$ cat src/rtl/shift_sched.sv
// Round-robin scheduler sharing one parallel-load serial shifter between NCH requesters.
// Each grant loads one channel's word into the shifter and frames its WIDTH+1 serial bits.
module shift_sched #(
    parameter int WIDTH = 30,
    parameter int NCH   = 2,
    parameter int GAP   = 4,
    localparam int CW   = (NCH > 1) ? $clog2(NCH) : 1,
    localparam int BW   = (WIDTH > 0) ? $clog2(WIDTH + 1) : 1
) (
    input  logic                     clk,
    input  logic                     rst,
    input  logic [NCH-1:0]           req_valid,
    input  logic [NCH*(WIDTH+1)-1:0] req_data,
    output logic [NCH-1:0]           req_ack,
    output logic                     sr_load,
    output logic [WIDTH:0]           sr_din,
    output logic                     frame,
    output logic                     frame_start,
    output logic [CW-1:0]            chan,
    output logic                     busy
);

    // Handshake: a requester holds req_valid[i] and its word stable until it sees the
    // one-cycle req_ack[i]; req_valid is only sampled in IDLE, so withdrawing it before
    // the grant is legal and changes while busy are ignored.

    typedef enum logic [1:0] {
        S_IDLE,
        S_LOAD,
        S_SHIFT,
        S_GAP
    } state_t;

    state_t          state_q;
    logic [CW-1:0]   ptr_q;
    logic [BW-1:0]   bitcnt_q;
    logic [7:0]      gapcnt_q;
    logic [NCH-1:0]  ack_q;
    logic            load_q;
    logic [WIDTH:0]  din_q;
    logic            frame_q;
    logic            fstart_q;
    logic [CW-1:0]   chan_q;
    logic            busy_q;

    logic            gnt_found_d;
    logic [CW-1:0]   gnt_idx_d;
    logic [WIDTH:0]  gnt_word_d;
    logic [NCH-1:0]  gnt_onehot_d;
    logic [CW:0]     cand;

    // Search upward from ptr+1 with wrap, so the last granted channel comes last.
    always_comb begin
        gnt_found_d = 1'b0;
        gnt_idx_d   = '0;
        cand        = '0;
        for (int s = 1; s <= NCH; s++) begin
            cand = {1'b0, ptr_q} + (CW+1)'(s);
            if (cand >= (CW+1)'(NCH)) begin
                cand = cand - (CW+1)'(NCH);
            end
            if (!gnt_found_d && req_valid[cand[CW-1:0]]) begin
                gnt_found_d = 1'b1;
                gnt_idx_d   = cand[CW-1:0];
            end
        end
    end

    always_comb begin
        gnt_word_d   = '0;
        gnt_onehot_d = '0;
        for (int k = 0; k < NCH; k++) begin
            if (gnt_idx_d == CW'(k)) begin
                gnt_word_d      = req_data[k*(WIDTH+1) +: (WIDTH+1)];
                gnt_onehot_d[k] = 1'b1;
            end
        end
    end

    always_ff @(posedge clk) begin
        if (rst) begin
            state_q  <= S_IDLE;
            ptr_q    <= CW'(NCH - 1);
            bitcnt_q <= '0;
            gapcnt_q <= '0;
            ack_q    <= '0;
            load_q   <= 1'b0;
            din_q    <= '0;
            frame_q  <= 1'b0;
            fstart_q <= 1'b0;
            chan_q   <= '0;
            busy_q   <= 1'b0;
        end else begin
            case (state_q)
                S_IDLE: begin
                    if (gnt_found_d) begin
                        load_q  <= 1'b1;
                        din_q   <= gnt_word_d;
                        ack_q   <= gnt_onehot_d;
                        chan_q  <= gnt_idx_d;
                        ptr_q   <= gnt_idx_d;
                        busy_q  <= 1'b1;
                        state_q <= S_LOAD;
                    end
                end
                S_LOAD: begin
                    // The shifter captures din at this edge; first bit appears next cycle.
                    load_q   <= 1'b0;
                    ack_q    <= '0;
                    frame_q  <= 1'b1;
                    fstart_q <= 1'b1;
                    bitcnt_q <= '0;
                    state_q  <= S_SHIFT;
                end
                S_SHIFT: begin
                    fstart_q <= 1'b0;
                    if (bitcnt_q == BW'(WIDTH)) begin
                        frame_q <= 1'b0;
                        if (GAP == 0) begin
                            busy_q  <= 1'b0;
                            state_q <= S_IDLE;
                        end else begin
                            gapcnt_q <= '0;
                            state_q  <= S_GAP;
                        end
                    end else begin
                        bitcnt_q <= bitcnt_q + 1'b1;
                    end
                end
                S_GAP: begin
                    if (gapcnt_q == 8'(GAP - 1)) begin
                        busy_q  <= 1'b0;
                        state_q <= S_IDLE;
                    end else begin
                        gapcnt_q <= gapcnt_q + 1'b1;
                    end
                end
                default: begin
                    state_q <= S_IDLE;
                end
            endcase
        end
    end

    assign req_ack     = ack_q;
    assign sr_load     = load_q;
    assign sr_din      = din_q;
    assign frame       = frame_q;
    assign frame_start = fstart_q;
    assign chan        = chan_q;
    assign busy        = busy_q;

endmodule

$ cat config.mk
export PLATFORM = asap7
export DESIGN_NAME = shift_sched
export DESIGN_NICKNAME = d
export VERILOG_FILES = /design/src/rtl/shift_sched.sv
export SDC_FILE = /design/constraint.sdc
export NUM_CORES = 1
export LEC_CHECK = 0
export BUFFER_PORTS_ARGS = -buffer_cell BUFx2_ASAP7_75t_R
export CORE_ASPECT_RATIO = 0.9
export CORE_MARGIN = 1
export CORE_UTILIZATION = 56
export CORNER = TC
export DETAILED_ROUTE_END_ITERATION = 12
export PLACE_DENSITY = 0.89
export SLEW_MARGIN = 25
export SYNTH_ARGS = -nofsm -noshare
export SYNTH_HDL_FRONTEND = slang
export SYNTH_SLANG_ARGS = --single-unit
$ cat constraint.sdc
# times in ps, capacitances in fF
create_clock -name clk -period 370 [get_ports clk]
set_clock_uncertainty 10 [all_clocks]
set_input_delay 18.5 -clock clk [delete_from_list [all_inputs] [get_ports clk]]
set_output_delay 18.5 -clock clk [all_outputs]
set_load 1 [all_outputs]
==> run_results.csv <==
group,metric,value,unit
synthesis,ys_ff_latch,54,
global_routing,grt_max_degree,27,
critical_path,worstSetupPathType,"reg -> reg",
routing,vias,3279,
outcome,outcome,"finished, final reports clean",
die,die-width,10.8,µm
sta,finalMaxSlewViolations,0,
routing,routed_wl,842,µm
synthesis,syn_area,39.2,µm²
power,power,0.421,mW
synthesis,yosys.area.top_type_share,0.402,
finish,nNetsFinal,498,
global_routing,track_usage,0.0968,
finish,fin_util,0.716,
finish,design_area,49.0,µm²
sta,grt_setup_unrepaired,"no",
synthesis,syn_inst,320,
critical_path,worstPathArrival,352,ps
finish,drive_above_1_share,0.569,
routing,drc_errors,0,
clock_tree,cts_tree,"done",
sta,setup_viol,0,
finish,final_common_cell,"BUFx2",
sta,hold_viol,0,
critical_path,required,418,ps
sta,max_clock_freq,3290,MHz
critical_path,cp_common_cell,"AND2x2",
clock_tree,cts-buffers-inserted,5,
clock_tree,post-cts-setup-buffers,0,
critical_path,cp-start-kind,"register",
critical_path,critPathSlowestCell,"DFFHQNx1",
clock_tree,ctsRootBufferMaster,"BUFx2",
die,die_h,9.93,µm
finish,multiInputGateArea,20.1,µm²
die,core_area,68.5,µm²
power,powerDensity,8590,nW/µm²
worst_hold_path,min_path_type,"in -> reg",
routing,wire_per_inst,1.72,µm
sta,min_period,304,ps
clock_tree,h-tree-depth,2,
clock_tree,cts.clk_slew.worst_paths,45,ps
synthesis,synth_area_leaders,"DFFHQNx1 (40%), AND2x2 (14%), OA211x2 (8.6%), OR3x1 (7.1%), INVx1 (4.8%)",
finish,nFillCells,354,
routing,first_pass_iters,2,
synthesis,syn-num-nets,386,
routing,drt_iter0_drc,95,
global_routing,grt_pass1_vias,3087,
synthesis,synthFlopType,"DFFHQNx1",
place,io_buffers,103,
power,ir_drop,2.71,mV
finish,final-seq-area,15.7,µm²
synthesis,avgSynthCellArea,0.122,µm²
run,cap_violations,0,
clock_tree,clk_latency,56,ps
place,place.detailed.hpwl,635,µm
critical_path,crit_path_end_kind,"register",
place,placed_cell_area,47.4,µm²
routing,vias_per_cell,6.69,
finish,area_growth_syn_to_layout,25.2,%
synthesis,ys_seq_area_frac,0.402,
die,start_util,0.572,
critical_path,path_cells,"AND2x2, OAI21x1, BUFx3, AO222x2, BUFx2, AND2x2",
synthesis,synthDistinctLibCells,28,
place,place_congestion,0.556,
routing,ant_nets,0,
sta,worst_pin_slew,105,ps
clock_tree,cts_buffer_depth,2,
synthesis,ys_warn_count,1,
finish,layout_common_cells,"BUFx2 (126), AND2x2 (63), DFFHQNx1 (54)",
finish,n_antenna_cell,0,
power,p_leak,43.2,nW
sta,setup_tns,0,ps
synthesis,synthArstFlopShare,0,
critical_path,crit_path_max_fanout,26,
sta,timing.final.crit_share,0.822,
critical_path,max_stage_delay,80,ps
die,num_io_pins,104,
sta,slew_headroom,0.673,
synthesis,yosys.area.top_type,"DFFHQNx1",
die,dieArea,107,µm²
die,row_count,29,
clock_tree,cts.sinks,54,
global_routing,grt_pass1_wl,1350,µm
global_routing,grt-ovfl-total,0,
cells by family after synthesis:
| family | share of synthesized area |
|---|---|
| simple gates | 0.321 |
| flops | 0.402 |
| compound gates | 0.188 |
| buf+inv | 0.0853 |
| fa+ha+maj | 0.00335 |
report_power, final:
part | total (mW) | switching [mW] | internal, mW
clock | 0.0692 | 0.0500 | 0.0192
combinational | 0.142 | 0.0630 | 0.0788
sequential | 0.211 | 0.00895 | 0.202
cell type report:
| class | count | share of cell area |
|---|---|---|
| tap | 58 | 0.0345 |
| multi-input combinational | 204 | 0.409 |
| inverter | 44 | 0.0395 |
| timing repair buffer | 123 | 0.185 |
| sequential | 54 | 0.321 |
| clock buffer | 7 | 0.0104 |
flip-flops by register name (all words and copies together) (netlist names):
name	count
gapcnt_q	8
sr_load	1
chan	1
ptr_q	1
bitcnt_q	5
sr_din	31
frame_start	1
busy	1
state_q	2
req_ack	2
frame	1
layer usage:
| layer | vias up | share of wire | track usage | wire [µm] |
|---|---|---|---|---|
| M1 | 1302 | - | - | - |
| M2 | 1658 | 0.35 | 0.206 | 298 |
| M3 | 248 | 0.45 | 0.185 | 382 |
| M4 | 71 | 0.11 | 0.0397 | 93 |
| M5 | 0 | 0.080 | 0.0448 | 67 |
| M6 | 0 | 0 | 0 | 0 |
| M7 | - | 0 | 0 | 0 |
per-stage QoR:
step	worst slack, ps	hold slack (ps)	std cells
after floorplan	109	36.1	320
after global placement	96.9	44.5	467
after detailed placement	92.5	44.4	467
after CTS	71.1	3.73	490
after global routing	56.4	3.14	490
final	66.0	5.85	490
synth_stat cells (2+ instances only):
master     n
OR4x1      5
AO222x2    5
NOR2x1    11
OR3x1     32
DFFHQNx1  54
OR2x2      4
AO21x1     6
NAND2x1    7
BUFx2     16
OA211x2   29
OAI21x1    8
AND3x1     7
AOI21x1    2
OA21x2    10
AND2x2    63
INVx1     43
AND4x1     7
path summary, 6_finish.rpt:
kind	from	endpoint	slack, ps	depth (start not counted)
worst max-delay path	state_q[1]$_SDFFE_PP0P_	sr_din[24]$_SDFFE_PP0P_	66	6
worst min-delay path	req_data[28]	sr_din[28]$_SDFFE_PP0P_	6	4
worst max register to register	state_q[1]$_SDFFE_PP0P_	sr_din[24]$_SDFFE_PP0P_	66	6
worst min register to register	bitcnt_q[4]$_SDFFE_PP0P_	bitcnt_q[4]$_SDFFE_PP0P_	58	2
worst max-delay path, delay by kind of cell (launching register included):
| family | cells | cell delay (ps) |
|---|---|---|
| AND/OR/NAND/NOR | 2 | 56 |
| flip-flops | 1 | 80 |
| buffers and inverters | 2 | 68 |
| AO/OA/AOI/OAI | 2 | 83 |
timing repair:
item / 4_1_cts / 5_1_grt
resized for setup: 0 / 0
hold endpoints to repair: 14 / 0
hold buffers: 16 / 0
Power figures use the tool's default switching activity.
